[src/rtl/fp_mul_stream_pkg.sv]
// -----------------------------------------------------------------------------
// fp_mul_stream_pkg
// Shared types and constants for the FP multiplier streaming controller.
//   FP_WIDTH             : width of an IEEE-754 single-precision word
//   fp32_t               : raw IEEE-754 single bit pattern
//   DEFAULT_MUL_LATENCY  : pipeline depth of the multiplier core
//   DEFAULT_FIFO_DEPTH   : default result FIFO size
//   ONE / ZERO           : handy FP32 constants
// -----------------------------------------------------------------------------
package fp_mul_stream_pkg;

    localparam int FP_WIDTH            = 32;
    localparam int DEFAULT_MUL_LATENCY = 4;
    localparam int DEFAULT_FIFO_DEPTH  = 8;

    typedef logic [FP_WIDTH-1:0] fp32_t;

    localparam fp32_t ONE  = 32'h3F80_0000;
    localparam fp32_t ZERO = 32'h0000_0000;

endpackage : fp_mul_stream_pkg

[src/rtl/fp_mul_result_fifo.sv]
// -----------------------------------------------------------------------------
// fp_mul_result_fifo
// First-word fall-through result buffer. The producer guarantees it never
// writes when full, so there is no internal full check.
// Ports:
//   clk      : rising-edge clock
//   rst_n    : synchronous active-low reset (pointers and count only)
//   wr_en    : write wr_data at the next edge
//   wr_data  : result word to store
//   rd_en    : pop the head entry (ignored while empty)
//   rd_data  : head entry; forced to zero while empty
//   count    : number of stored entries (0..DEPTH)
// -----------------------------------------------------------------------------
module fp_mul_result_fifo
    import fp_mul_stream_pkg::*;
#(
    parameter int DEPTH = DEFAULT_FIFO_DEPTH
) (
    input  logic                     clk,
    input  logic                     rst_n,
    input  logic                     wr_en,
    input  fp32_t                    wr_data,
    input  logic                     rd_en,
    output fp32_t                    rd_data,
    output logic [$clog2(DEPTH):0]   count
);

    localparam int AW = $clog2(DEPTH);
    localparam int CW = AW + 1;

    fp32_t          mem [DEPTH];
    logic [AW-1:0]  wr_ptr;
    logic [AW-1:0]  rd_ptr;
    logic           not_empty;
    logic           do_rd;

    assign not_empty = (count != '0);
    assign do_rd     = rd_en & not_empty;
    assign rd_data   = not_empty ? mem[rd_ptr] : ZERO;

    // NOTE: storage is deliberately left out of reset; the count alone decides
    // which entries are meaningful, so resetting the array only costs routing.
    always_ff @(posedge clk) begin
        if (wr_en) begin
            mem[wr_ptr] <= wr_data;
        end
    end

    // NOTE: all state here uses non-blocking assignments so every register
    // samples pre-edge values regardless of statement order.
    always_ff @(posedge clk) begin
        if (!rst_n) begin
            wr_ptr <= '0;
            rd_ptr <= '0;
            count  <= '0;
        end else begin
            // Pointers are exactly log2(DEPTH) bits, so they wrap for free.
            if (wr_en) begin
                wr_ptr <= wr_ptr + AW'(1);
            end
            if (do_rd) begin
                rd_ptr <= rd_ptr + AW'(1);
            end
            case ({wr_en, do_rd})
                2'b10:   count <= count + CW'(1);
                2'b01:   count <= count - CW'(1);
                default: ;
            endcase
        end
    end

endmodule : fp_mul_result_fifo

[src/rtl/fp_mul_stream_ctrl.sv]
// -----------------------------------------------------------------------------
// fp_mul_stream_ctrl
// Streaming wrapper around a free-running, fixed-latency FP32 multiplier core.
// Operand pairs are accepted over a valid/ready handshake, tracked through the
// core with a valid shift register, and the products are buffered in a FIFO.
// A credit count (in-flight + buffered) bounds acceptance so downstream
// backpressure can never drop a product.
// Ports:
//   clk, rst_n          : clock, synchronous active-low reset
//   s_valid/s_ready     : operand handshake
//   s_a, s_b            : FP32 operands
//   m_valid/m_ready     : result handshake
//   m_result            : FP32 product (zero while no result is held)
//   mul_ena, mul_clr    : core enable (always 1) and clear (= ~rst_n)
//   mul_ay, mul_az      : core operands (zero in cycles without acceptance)
//   mul_result          : core product, MUL_LATENCY cycles after sampling
// -----------------------------------------------------------------------------
module fp_mul_stream_ctrl
    import fp_mul_stream_pkg::*;
#(
    parameter int MUL_LATENCY = DEFAULT_MUL_LATENCY,
    parameter int FIFO_DEPTH  = DEFAULT_FIFO_DEPTH
) (
    input  logic  clk,
    input  logic  rst_n,
    input  logic  s_valid,
    output logic  s_ready,
    input  fp32_t s_a,
    input  fp32_t s_b,
    output logic  m_valid,
    input  logic  m_ready,
    output fp32_t m_result,
    output logic  mul_ena,
    output logic  mul_clr,
    output fp32_t mul_ay,
    output fp32_t mul_az,
    input  fp32_t mul_result
);

    localparam int CW = $clog2(FIFO_DEPTH) + 1;

    // The FIFO must absorb everything in flight plus one slot of slack so
    // that full-rate streaming never throttles s_ready.
    if ((MUL_LATENCY < 1) ||
        (FIFO_DEPTH < MUL_LATENCY + 2) ||
        ((FIFO_DEPTH & (FIFO_DEPTH - 1)) != 0)) begin : g_param_check
        $error("fp_mul_stream_ctrl: FIFO_DEPTH must be a power of 2 and >= MUL_LATENCY+2");
    end

    logic [MUL_LATENCY-1:0] vld_sr;
    logic [CW-1:0]          inflight_cnt;
    logic [CW-1:0]          fifo_cnt;
    logic [CW:0]            credit_used;
    logic                   acc;
    logic                   capture;
    logic                   pop;

    // Credits come from registered counters only: m_ready has no
    // combinational path to s_ready, so a slot freed by a pop is offered
    // one cycle later.
    assign credit_used = {1'b0, inflight_cnt} + {1'b0, fifo_cnt};
    assign s_ready     = (credit_used < (CW+1)'(FIFO_DEPTH));

    assign acc     = s_valid & s_ready;
    assign capture = vld_sr[MUL_LATENCY-1];
    assign pop     = m_valid & m_ready;
    assign m_valid = (fifo_cnt != '0);

    // Core interface: operands are zeroed when nothing is accepted so the
    // core sees a quiet bus between transactions.
    assign mul_ena = 1'b1;
    assign mul_clr = ~rst_n;
    assign mul_ay  = acc ? s_a : ZERO;
    assign mul_az  = acc ? s_b : ZERO;

    always_ff @(posedge clk) begin
        if (!rst_n) begin
            vld_sr       <= '0;
            inflight_cnt <= '0;
        end else begin
            vld_sr[0] <= acc;
            for (int i = 1; i < MUL_LATENCY; i++) begin
                vld_sr[i] <= vld_sr[i-1];
            end
            case ({acc, capture})
                2'b10:   inflight_cnt <= inflight_cnt + CW'(1);
                2'b01:   inflight_cnt <= inflight_cnt - CW'(1);
                default: ;
            endcase
        end
    end

    fp_mul_result_fifo #(
        .DEPTH (FIFO_DEPTH)
    ) u_result_fifo (
        .clk     (clk),
        .rst_n   (rst_n),
        .wr_en   (capture),
        .wr_data (mul_result),
        .rd_en   (pop),
        .rd_data (m_result),
        .count   (fifo_cnt)
    );

endmodule : fp_mul_stream_ctrl

[config.mk]
export PLATFORM = ihp-sg13g2
export DESIGN_NAME = fp_mul_stream_ctrl
export DESIGN_NICKNAME = d
export VERILOG_FILES = /design/src/rtl/fp_mul_stream_pkg.sv /design/src/rtl/fp_mul_result_fifo.sv /design/src/rtl/fp_mul_stream_ctrl.sv
export SDC_FILE = /design/constraint.sdc
export NUM_CORES = 1
export LEC_CHECK = 0
export ABC_AREA = 1
export BUFFER_PORTS_ARGS = -buffer_cell sg13g2_buf_1
export CAP_MARGIN = 30
export CORE_UTILIZATION = 47
export DETAILED_ROUTE_END_ITERATION = 10
export PLACE_DENSITY = 0.73
export SYNTH_ARGS = -nofsm -noshare
export SYNTH_HDL_FRONTEND = slang
export SYNTH_SLANG_ARGS = --single-unit
[constraint.sdc]
create_clock -name clk -period 1 [get_ports clk]
set_input_delay 0.1 -clock clk [delete_from_list [all_inputs] [get_ports clk]]
set_output_delay 0.1 -clock clk [all_outputs]
set_load 0.1 [all_outputs]
; Word-level counts from Yosys, hierarchy flattened
; Memory sizes are Yosys's and may differ from the RTL's. A register that Yosys moved wholly into a read port is not among the register bits.
; Index checks and enable logic that the tools add are counted.
[op_classes]
add_sub_neg = 7
n_lt_le_gt_ge = 1
eq_ne = 4
mux = 9
bitwise = 4
reduce_logical = 3
[ops]
columns = op, count
row1 = 2-to-1 mux 32 bit, 3
row2 = case mux 4 bit (2 select lines), 2
row3 = adder 4 x 1 -> 4 bit (second input constant), 2
row4 = subtractor 4 x 1 -> 4 bit (second input constant), 2
row5 = adder 3 x 1 -> 3 bit (second input constant), 2
row6 = 2-to-1 mux 3 bit, 2
row7 = adder 4 x 4 -> 5 bit, 1
row8 = < comparator 5 x 4 -> 1 bit (second input constant), 1
row9 = == test 2 x 1 -> 1 bit (second input constant), 2
row10 = == test 2 bit (second input constant), 2
row11 = nonzero test 2 bit, 2
row12 = nonzero test 4 bit, 1
row13 = AND 1 bit, 3
row14 = 2-to-1 mux 1 bit, 2
row15 = inverter 1 bit, 1
[word_totals]
ff_bits = 18
mem_bits_rw = 256
in_bits = 100
out_inout_bits = 100
word_cells = 34
mem_count = 1
[memory_table]
columns = name, words, width, rd, rd_clocked_by_memory_dff, write_ports, line_no
row1 = u_result_fifo.mem, 8, 32, 1, 1, 1, fp_mul_result_fifo.sv:31  ; fp32_t mem [DEPTH];

; Depth between registers and ports, before layout
; Gate-level depths: netlist (run 1).
[logic_depth]
word_depth = 5
mapped_depth = 14
depth_no_buf = 12

; By module
; A second synthesis (run 1) with hierarchy kept.
[hier_totals]
cells_unflattened = 1542
area_unflattened_um2 = 24386.1
[by_module_without_submodules]
columns = mod, n_inst, cells_each, area_per_inst_um2, seq_area_each_um2
row1 = fp_mul_result_fifo, 1, 1413, 22885.6, 13178.0
row2 = fp_mul_stream_ctrl, 1, 129, 1500.5, 391.9

; Least setup slack after synthesis (run 1)
; Ideal clock, no wire load.
[synth_timing]
path_type = register -> output
from = register u_result_fifo.count[2]
to = output port m_result[22]
arrival_ps = 1592
required_ps = 900
path_slack_ps = -692
stages_incl_launch_ff = 8
n_path_buf = 3
path_cell_list = dfrbpq_1 -> buf_8 -> nor2_2 -> nand3_1 -> buf_4 -> buf_1 -> o21ai_1 -> a21oi_1
[synth_via]
elab_chain_len = 2
[synth_rtl]
columns = item, line_no
row1 = "start, declared", fp_mul_result_fifo.sv:25  ; output logic [$clog2(DEPTH):0] count
row2 = "start signal, assigned", fp_mul_result_fifo.sv:65  ; 2'b10: count <= count + CW'(1);
row3 = "start signal, assigned", fp_mul_result_fifo.sv:66  ; 2'b01: count <= count - CW'(1);
row4 = nonzero test 4 bit, --
row5 = via m_valid, fp_mul_stream_ctrl.sv:30  ; output logic m_valid,
row6 = 2-to-1 mux 32 bit, fp_mul_result_fifo.sv:39  ; assign rd_data = not_empty ? mem[rd_ptr] : ZERO;
row7 = "end, declared", fp_mul_stream_ctrl.sv:32  ; output fp32_t m_result,
; The timed path passes the listed nets, and every way through them passes these cells.

==> results.toml, run 1 <==
[status]
outcome = "complete, but fails checks"
violations = "negative setup slack"

[synthesis]
syn_inst = 1539
ys_warn_count = 1
synth_comb_area_leader = "compound AO/OA/AOI/OAI gates"
syn_area_per_cell_um2 = 15.8
syn_area_um2 = 24300
synth_ff_type = "dfrbpq_1"
synthXorXnorAreaFrac_pct = 0.418
yosys.area_share.simple_pct = 14.5
ys_seq_area_share_pct = 55.8
synthMuxAreaShare_pct = 2.39
ys_ff_latch = 277
synth-compound-area-share_pct = 20.0
synth_cell_type_count = 24

[clocking]
cts_tree = "built"
worstSkewPairLatency_ns = 0.31
numCtsBuffers = 44
clk_path_buf_depth = 3
root_buffer = "buf_8"
clock_sinks = 277
clkTransAtPathRegs_ns = 0.03
htree_levels = 3

[layout]
syn2layout_area_growth_pct = 54.6
final_cell_mix = "359 x o21ai_1, 278 x tiehi, 268 x dfrbpq_1"
layout_commonest_cell = "o21ai_1"
nNetsFinal = 2333
diodes = 0
drive_above_1_share_pct = 27.7

[flow_run]
drv_cap = 0

[worst_setup_path]
end_kind = "output port"
critical_path.top_delay_family = "buffers and inverters"
arrival_ns = 1.36
crit_path_start_kind = "flip-flop"
reg2reg_from = "u_result_fifo.count[2]"
path_buf_inv = 5
crit_required_ns = 0.90
crit_path_frequent_cell = "buf_8"
criticalPathCategory = "flip-flop to output port"
crit_fanout = 8
critPathSlowestCell = "dfrbpq_1"
max_stage_delay_ns = 0.21
crit_chain = "inv_4 > buf_8 > buf_4 > buf_2 > a21oi_1 > a22oi_1 > a21oi_2 > buf_8"

[die]
die_area_um2 = 68900
n_tap_cell = 0
fp.dieH_um = 263
start_util_pct = 48.0
num_rows = 59
fp.dieW_um = 263
io_pins = 200
core_area_um2 = 50600

[grt]
grt_use_total_pct = 10.0
grt_first_pass_wirelength_mm = 83.0
grt_use_metal4_pct = 0.0313
gr-usage-metal3_pct = 15.7
top_usage_layer = "Metal2"
grt-ovfl-total = 0
use_metal2_pct = 25.3
grt_max_degree = 9
grt_pass1_vias = 12200
antenna_found_initial = 0

[sta]
worst_pin_slew_ns = 0.248
clock_skew_ns = 0.00612
drv_slew = 0
drv_fanout = 0
fmax_mhz = 683
maxSlewHeadroom_pct = 90.1
final.min_clock_period_ns = 1.46
hold_viol = 0
setup_violations = 184
fin_ws_ns = -0.465
finalCritPeriodShare_pct = 146
rsz0062_at_grt = "yes"

[detailed_routing]
antenna_left = 0
wl_metal4_mm = 2.61
drc = 0
vias = 12600
first_pass_iters = 4
wirelength_mm = 59.1
drt_iter0_drc = 790
wl_metal3_mm = 24.5
avgViaCountPerCell = 5.65
detail_route.wl_per_cell_um = 26.4
wl_metal2_mm = 32.0

[placed_design]
portBuffers = 198
place_congestion = 0.521
place_hpwl_mm = 39.8
pre_cts_ws_ns = -0.227

[power]
p_per_area_nw_per_um2 = 1200
total_power_mw = 45.0
power.leakage_nw = 1270
ir_worst_vdd_mv = 33.7

[min_path]
min_from = "rst_n"
hold_class = "input port to flip-flop"
worst register-to-register path, stage by stage, from the launching register on:
cell and delay [ns]:
dfrbpq_2 0.19, buf_8 0.08, nor2_2 0.04, nand3_1 0.11
buf_1 0.11, nand2_2 0.06, inv_4 0.03, nand2_2 0.05
nand2_2 0.06, a21oi_2 0.10, nand3_1 0.14, nand3_1 0.08
nand2_1 0.08, nor2_2 0.06
metrics by stage:
step | setup TNS (ns) | hold slack (ns) | util [%] | cell area [µm²] | std cells
2_1_floorplan | -11.59 | 0.192 | - | 27500 | 1816
3_3_place_gp | -16.83 | 0.250 | 63.5 | 32200 | 2139
3_5_place_dp | -25.88 | 0.255 | 63.5 | 32200 | 2139
4_1_cts | -41.99 | 0.0175 | 70.1 | 35500 | 2213
5_1_grt | -64.12 | 0.0576 | 74.3 | 37600 | 2237
6_report | -41.29 | 0.0753 | 74.3 | 37600 | 2237
synth_stat cells (5+ instances only):
master	instances	area, µm²
o21ai_1	359	3260
dfrbpq_1	277	13600
nand2_1	246	1790
a21oi_1	137	1240
inv_1	116	631
nor2_1	81	588
buf_1	78	566
nor2b_1	68	617
buf_2	38	345
nand2b_1	34	308
a22oi_1	32	347
mux2_1	32	581
nor3_1	9	81.6
xnor2_1	7	102
nand3_1	5	45.4
report_power, final:
group	internal, mW	switching (mW)
clock network	6.52	3.30
logic	8.11	11.7
registers	15.0	0.360
kinds of logic (layout without fill, tap and decap cells):
| kind of cell | count (synthesis) | count (layout) |
|---|---|---|
| AO/OA/AOI/OAI | 530 | 530 |
| flip-flops | 277 | 277 |
| XOR/XNOR | 7 | 7 |
| multiplexers | 32 | 32 |
| buffers and inverters | 239 | 660 |
| AND/OR/NAND/NOR | 453 | 453 |
| other | 1 | 278 |
area by class of cell:
| class | instances | area [µm²] |
|---|---|---|
| tie | 278 | 2020 |
| timing repair buffer | 492 | 9180 |
| fill | 1932 | 13000 |
| clock buffer | 50 | 2050 |
| multi-input combinational | 1022 | 10100 |
| inverter | 118 | 700 |
| sequential | 277 | 13600 |
sequential cells by signal (all words and copies together), names as in the netlist, named ones only:
signal and flops:
u_result_fifo.wr_ptr 3, inflight_cnt 4, u_result_fifo.count 4, u_result_fifo.mem 256, u_result_fifo.rd_ptr 3, vld_sr 4
metal layers:
metal / vias up / share of wire [%]
Metal1: 6452 / -
Metal2: 5831 / 54
Metal3: 366 / 42
Metal4: 0 / 4.4
Metal5: - / 0
repair_timing:
item | in CTS | in global routing
gates resized for setup | 116 | 227
pin swaps | 35 | 16
endpoints found under the hold margin | 2 | 0
setup buffers | 55 | 34
setup endpoints to repair | 356 | 336
hold buffers | 1 | 0
path summary, 6_finish.rpt:
path                            slack [ns]                      to  depth (start not counted)
worst max-delay path                 -0.46            m_result[20]                          8
worst min-delay path                  0.08               flip-flop                          3
worst max register to register       -0.30  u_result_fifo.count[3]                         13
worst min register to register        0.26               vld_sr[1]                          2
No activity file was read; power rests on OpenSTA's default activity.
==> run 2: changes to the inputs <==
==> constraint.sdc (replaced) <==
create_clock -name clk -period 1.3 [get_ports clk]
set_input_delay 0.13 -clock clk [delete_from_list [all_inputs] [get_ports clk]]
set_output_delay 0.13 -clock clk [all_outputs]
set_load 0.1 [all_outputs]
==> run 2 against run 1 <==
Net effect: the run still ends with negative setup slack unresolved; non-clock buffer count down 47; clock power down 23%; via count fell by 1.5%; clock-buffer cell count did not move; critical path depth stayed put; hold slack got worse by 0.049 ns; design area is 6.9% lower; first-iteration DRC count is 17% lower; global-route usage decreased by 0.14 points; core utilization shrank 5.1 points; critical path type unchanged.
==> results.toml, run 2 (synthesized netlist as in run 1, its figures left out) <==
[layout]
layout_commonest_cell = "o21ai_1"
drive_above_1_share_pct = 20.6
nNetsFinal = 2286
largest_reg_flops = 256
syn2layout_area_growth_pct = 44.0
final_cell_mix = "359 x o21ai_1, 278 x tiehi, 269 x dfrbpq_1"
regMostFlops = "u_result_fifo.mem"
diodes = 0
fin_cells = 2190

[worst_setup_path]
critPathSlowestCell = "dfrbpq_2"
crit_required_ns = 1.17
crit_chain = "buf_8 > buf_16 > buf_16 > buf_2 > mux2_1 > a22oi_1 > a21oi_2 > buf_8"
arrival_ns = 1.38
reg2reg_from = "u_result_fifo.count[1]"
reg2reg_depth = 15
criticalPathCategory = "flip-flop to output port"
max_stage_delay_ns = 0.22
crit_path_start_kind = "flip-flop"
crit_fanout = 8
reg2reg_slack_ns = -0.12
r2r_end = "inflight_cnt[3]"
end_kind = "output port"
crit_end = "m_result[3]"

[grt]
grt_use_total_pct = 9.87
grt_pass1_vias = 12100
grt_max_degree = 9
grt-ovfl-total = 0
grt_first_pass_wirelength_mm = 81.4
antenna_found_initial = 0

[die]
io_pins = 200
fp.dieH_um = 263
n_tap_cell = 0
num_rows = 59
fp.dieW_um = 263
die_area_um2 = 68900
core_area_um2 = 50600
start_util_pct = 48.0

[detailed_routing]
wl_metal3_mm = 21.3
wl_metal4_mm = 2.12
wl_metal2_mm = 31.4
drc = 0
wirelength_mm = 54.9
detail_route.wl_per_cell_um = 25.1
vias = 12500
antenna_left = 0
avgViaCountPerCell = 5.69
drt_iter0_drc = 652
first_pass_iters = 5

[sta]
drv_slew = 0
fmax_mhz = 664
hold_slack_ns = 0.0262
drv_fanout = 0
hold_viol = 0
setup_violations = 96
clock_skew_ns = 0.00671
rsz0062_at_grt = "yes"
maxSlewHeadroom_pct = 88.3
final.min_clock_period_ns = 1.51
worst_pin_slew_ns = 0.294
fin_ws_ns = -0.206
finalCritPeriodShare_pct = 116

[clocking]
worstSkewPairLatency_ns = 0.31
htree_levels = 3
holdBufCountCts = 0
clkTransAtPathRegs_ns = 0.03
clk_path_buf_depth = 3
cts_tree = "built"
root_buffer = "buf_8"
clock_sinks = 277
numCtsBuffers = 44

[placed_design]
place_hpwl_mm = 39.4
place_congestion = 0.492
portBuffers = 198
placedCellCount = 2095

[flow_run]
drv_cap = 0

[power]
p_per_area_nw_per_um2 = 955
power.leakage_nw = 1340
ir_worst_vdd_mv = 21.1

[status]
outcome = "complete, but fails checks"
violations = "negative setup slack"

[min_path]
min_from = "rst_n"
hold_class = "input port to flip-flop"
[run 2: worst min-delay path by stage]
stage                     end  slack [ns]  cells after the start
finish              vld_sr[2]        0.03                      3
detailed placement  vld_sr[2]        0.25                      2
floorplan           flip-flop        0.22                      2
CTS                 vld_sr[2]        0.02                      3
global placement    vld_sr[2]        0.25                      2
global route        vld_sr[2]        0.03                      3
[run 2: repair_timing]
action	CTS	global route
gates cloned	0	0
hold endpoints to repair	0	0
resized for setup	216	90
setup buffers	28	22
setup endpoints to repair	96	231
pin swaps	32	46
[run 2: per-layer routing]
layer | up-vias | track usage (%) | part of all wire (%)
Metal1 | 6330 | - | -
Metal3 | 361 | 14.3 | 39
Metal2 | 5756 | 26.2 | 57
Metal4 | 7 | 0.238 | 3.9
Metal5 | - | 0 | 0.066
[run 2: area by class of cell]
cell class / count / area, µm²
fill: 2235 / 15600
sequential: 277 / 13600
multi-input combinational: 1022 / 9700
timing repair buffer: 445 / 7010
clock buffer: 50 / 2050
tie: 278 / 2020
inverter: 118 / 668
[run 2: metrics by stage]
step | setup slack, ns | total power, mW | util [%] | instance area, µm² | TNS [ns]
6_report | -0.206 | 33.5 | 69.2 | 35000 | -9.89
5_1_grt | -0.301 | 34.6 | 69.2 | 35000 | -19.40
4_1_cts | -0.189 | 33.1 | 67.4 | 34200 | -10.90
3_5_place_dp | 0.00786 | 24.4 | 60.1 | 30400 | 0
3_3_place_gp | 0.0499 | 24.2 | 60.1 | 30400 | 0
2_1_floorplan | -0.258 | 19.9 | - | 26600 | -13.15
[run 2: critical path, delay by kind of cell (launching register included)]
kind / cells / cell delay, ns
DFF: 1 / 0.22
AOI/OAI and AO/OA: 2 / 0.21
muxes: 1 / 0.16
buffers and inverters: 5 / 0.46
[run 2: where the power goes]
part           switching (mW)  internal [mW]  total (mW)
Combinational            8.67           5.48        14.1
Sequential              0.271           11.5        11.8
Clock                    2.52           5.01        7.54
Total                    11.5           22.0        33.5
==> run 3: changes to the inputs <==
--- a/config.mk
+++ b/config.mk
@@ -8,9 +8,9 @@
 export ABC_AREA = 1
 export BUFFER_PORTS_ARGS = -buffer_cell sg13g2_buf_1
 export CAP_MARGIN = 30
-export CORE_UTILIZATION = 47
+export CORE_UTILIZATION = 52
 export DETAILED_ROUTE_END_ITERATION = 10
-export PLACE_DENSITY = 0.73
+export PLACE_DENSITY = 0.79
 export SYNTH_ARGS = -nofsm -noshare
 export SYNTH_HDL_FRONTEND = slang
 export SYNTH_SLANG_ARGS = --single-unit
==> constraint.sdc (replaced) <==
create_clock -name clk -period 1.3 [get_ports clk]
set_input_delay 0.39 -clock clk [delete_from_list [all_inputs] [get_ports clk]]
set_output_delay 0.39 -clock clk [all_outputs]
set_load 0.1 [all_outputs]
==> run 3 against run 2 <==
Net effect: the run still ends with negative setup slack unresolved; clock power is essentially flat; core utilization up 7.7 points; wire length increased by 5.8%; highest routed layer unchanged.
==> results.toml, run 3 (synthesized netlist as in run 1, its figures left out) <==
[power]
p_clk_share_pct = 21.9
ir_worst_vdd_mv = 18.3
total_power_mw = 34.4
seq_power_share_pct = 34.4
p_per_area_nw_per_um2 = 978
p_int_mw = 22.6
power.leakage_nw = 1040
power_frac_comb_pct = 43.7
switching_share_pct = 34.3
power_switching_mw = 11.8

[flow_run]
drv_cap = 0

[clocking]
root_buffer = "buf_8"
clk_path_buf_depth = 3
numCtsBuffers = 44
holdBufCountCts = 0
cts_tree = "built"
worstSkewPairLatency_ns = 0.31
clkTransAtPathRegs_ns = 0.03
htree_levels = 3
clock_sinks = 277

[placed_design]
portBuffers = 198
placedCellCount = 2134
place_congestion = 0.488
place_area_um2 = 31700
place_hpwl_mm = 41.1
pre_cts_ws_ns = -0.614

[sta]
rsz0062_at_grt = "yes"
finalCritPeriodShare_pct = 135
fin_ws_ns = -0.460
hold_slack_ns = 0.260
drv_slew = 0
maxSlewHeadroom_pct = 88.2
final.min_clock_period_ns = 1.76
fin_tns_setup_ns = -36.61
hold_viol = 0
fmax_mhz = 568
drv_fanout = 0
clock_skew_ns = 0.00506
worst_pin_slew_ns = 0.295
setup_violations = 112

[worst_setup_path]
criticalPathCategory = "flip-flop to output port"
max_stage_delay_ns = 0.23
end_kind = "output port"
arrival_ns = 1.37
crit_path_start_kind = "flip-flop"
crit_path_frequent_cell = "buf_8"
crit_chain = "buf_2 > buf_8 > buf_8 > buf_8 > mux2_1 > a22oi_1 > a21oi_2 > buf_8"
critPathSlowestCell = "dfrbpq_2"
crit_fanout = 8
reg2reg_from = "u_result_fifo.count[2]"
crit_required_ns = 0.91

[die]
fp.dieW_um = 251
num_rows = 56
die_area_um2 = 63200
io_pins = 200
start_util_pct = 53.2
n_tap_cell = 0
core_area_um2 = 45700
fp.dieH_um = 251

[layout]
regMostFlops = "u_result_fifo.mem"
fin_cells = 2210
largest_reg_flops = 256
nNetsFinal = 2306
drive_above_1_share_pct = 21.1
syn2layout_area_growth_pct = 44.5
final_area_um2 = 35200
post-route-util_pct = 76.9
fillerInstances = 1769
diodes = 0
layout_commonest_cell = "o21ai_1"
final_cell_mix = "359 x o21ai_1, 278 x tiehi, 269 x dfrbpq_1"

[status]
violations = "negative setup slack"
outcome = "complete, but fails checks"

[detailed_routing]
drc = 0
wl_metal4_mm = 2.85
avgViaCountPerCell = 5.79
vias = 12800
antenna_left = 0
wirelength_mm = 58.1
top_layer_used = "Metal5"
first_pass_iters = 5
drt_iter0_drc = 805
wl_metal3_mm = 21.9
wl_metal2_mm = 33.3
detail_route.wl_per_cell_um = 26.3

[min_path]
min_from = "vld_sr[2]"
hold_class = "flip-flop to flip-flop"

[grt]
antenna_found_initial = 0
grt_max_degree = 9
grt-ovfl-total = 0
grt_use_total_pct = 11.5
grt_first_pass_wirelength_mm = 86.7
grt_pass1_vias = 12700
## run 3: worst paths after layout
check	to	slack, ns	depth (start not counted)
min reg2reg	vld_sr[3]	0.26	2
max reg2reg	u_result_fifo.count[3]	-0.21	14
max	m_result[7]	-0.46	8
min	vld_sr[3]	0.26	2
## run 3: layout make-up
cell class | instances | area [µm²] | area share, %
Tie cell | 278 | 2020 | 5.74
Inverter | 118 | 682 | 1.94
Multi-Input combinational cell | 1022 | 9740 | 27.7
Sequential cell | 277 | 13600 | 38.6
Timing Repair Buffer | 465 | 7090 | 20.2
Clock buffer | 50 | 2050 | 5.83
## run 3: what timing repair did
action / in CTS / in global routing
resized for setup: 103 / 50
pin swaps: 37 / 17
setup buffers: 22 / 10
setup endpoints to repair: 107 / 133
cloned: 0 / 0
## run 3: worst max-delay path: cells and delay by family, from the launching register on
family | cells | cell delay, ns
mux | 1 | 0.15
buf+inv | 5 | 0.46
flops | 1 | 0.23
compound gates | 2 | 0.21
## run 3: power groups by stage
stage               Sequential (mW)  Clock, mW  Combinational (mW)
finish                         11.8       7.54                15.0
global route                   11.9       7.84                15.7
CTS                            11.8       7.55                14.6
detailed placement             11.8          0                13.5
global placement               11.8          0                13.3
floorplan                      11.7          0                8.62
## run 3: per-layer routing
metal	vias up	track usage, %
Metal5	-	0
Metal4	9	0.556
Metal2	5956	30.9
Metal1	6387	-
Metal3	447	16.1
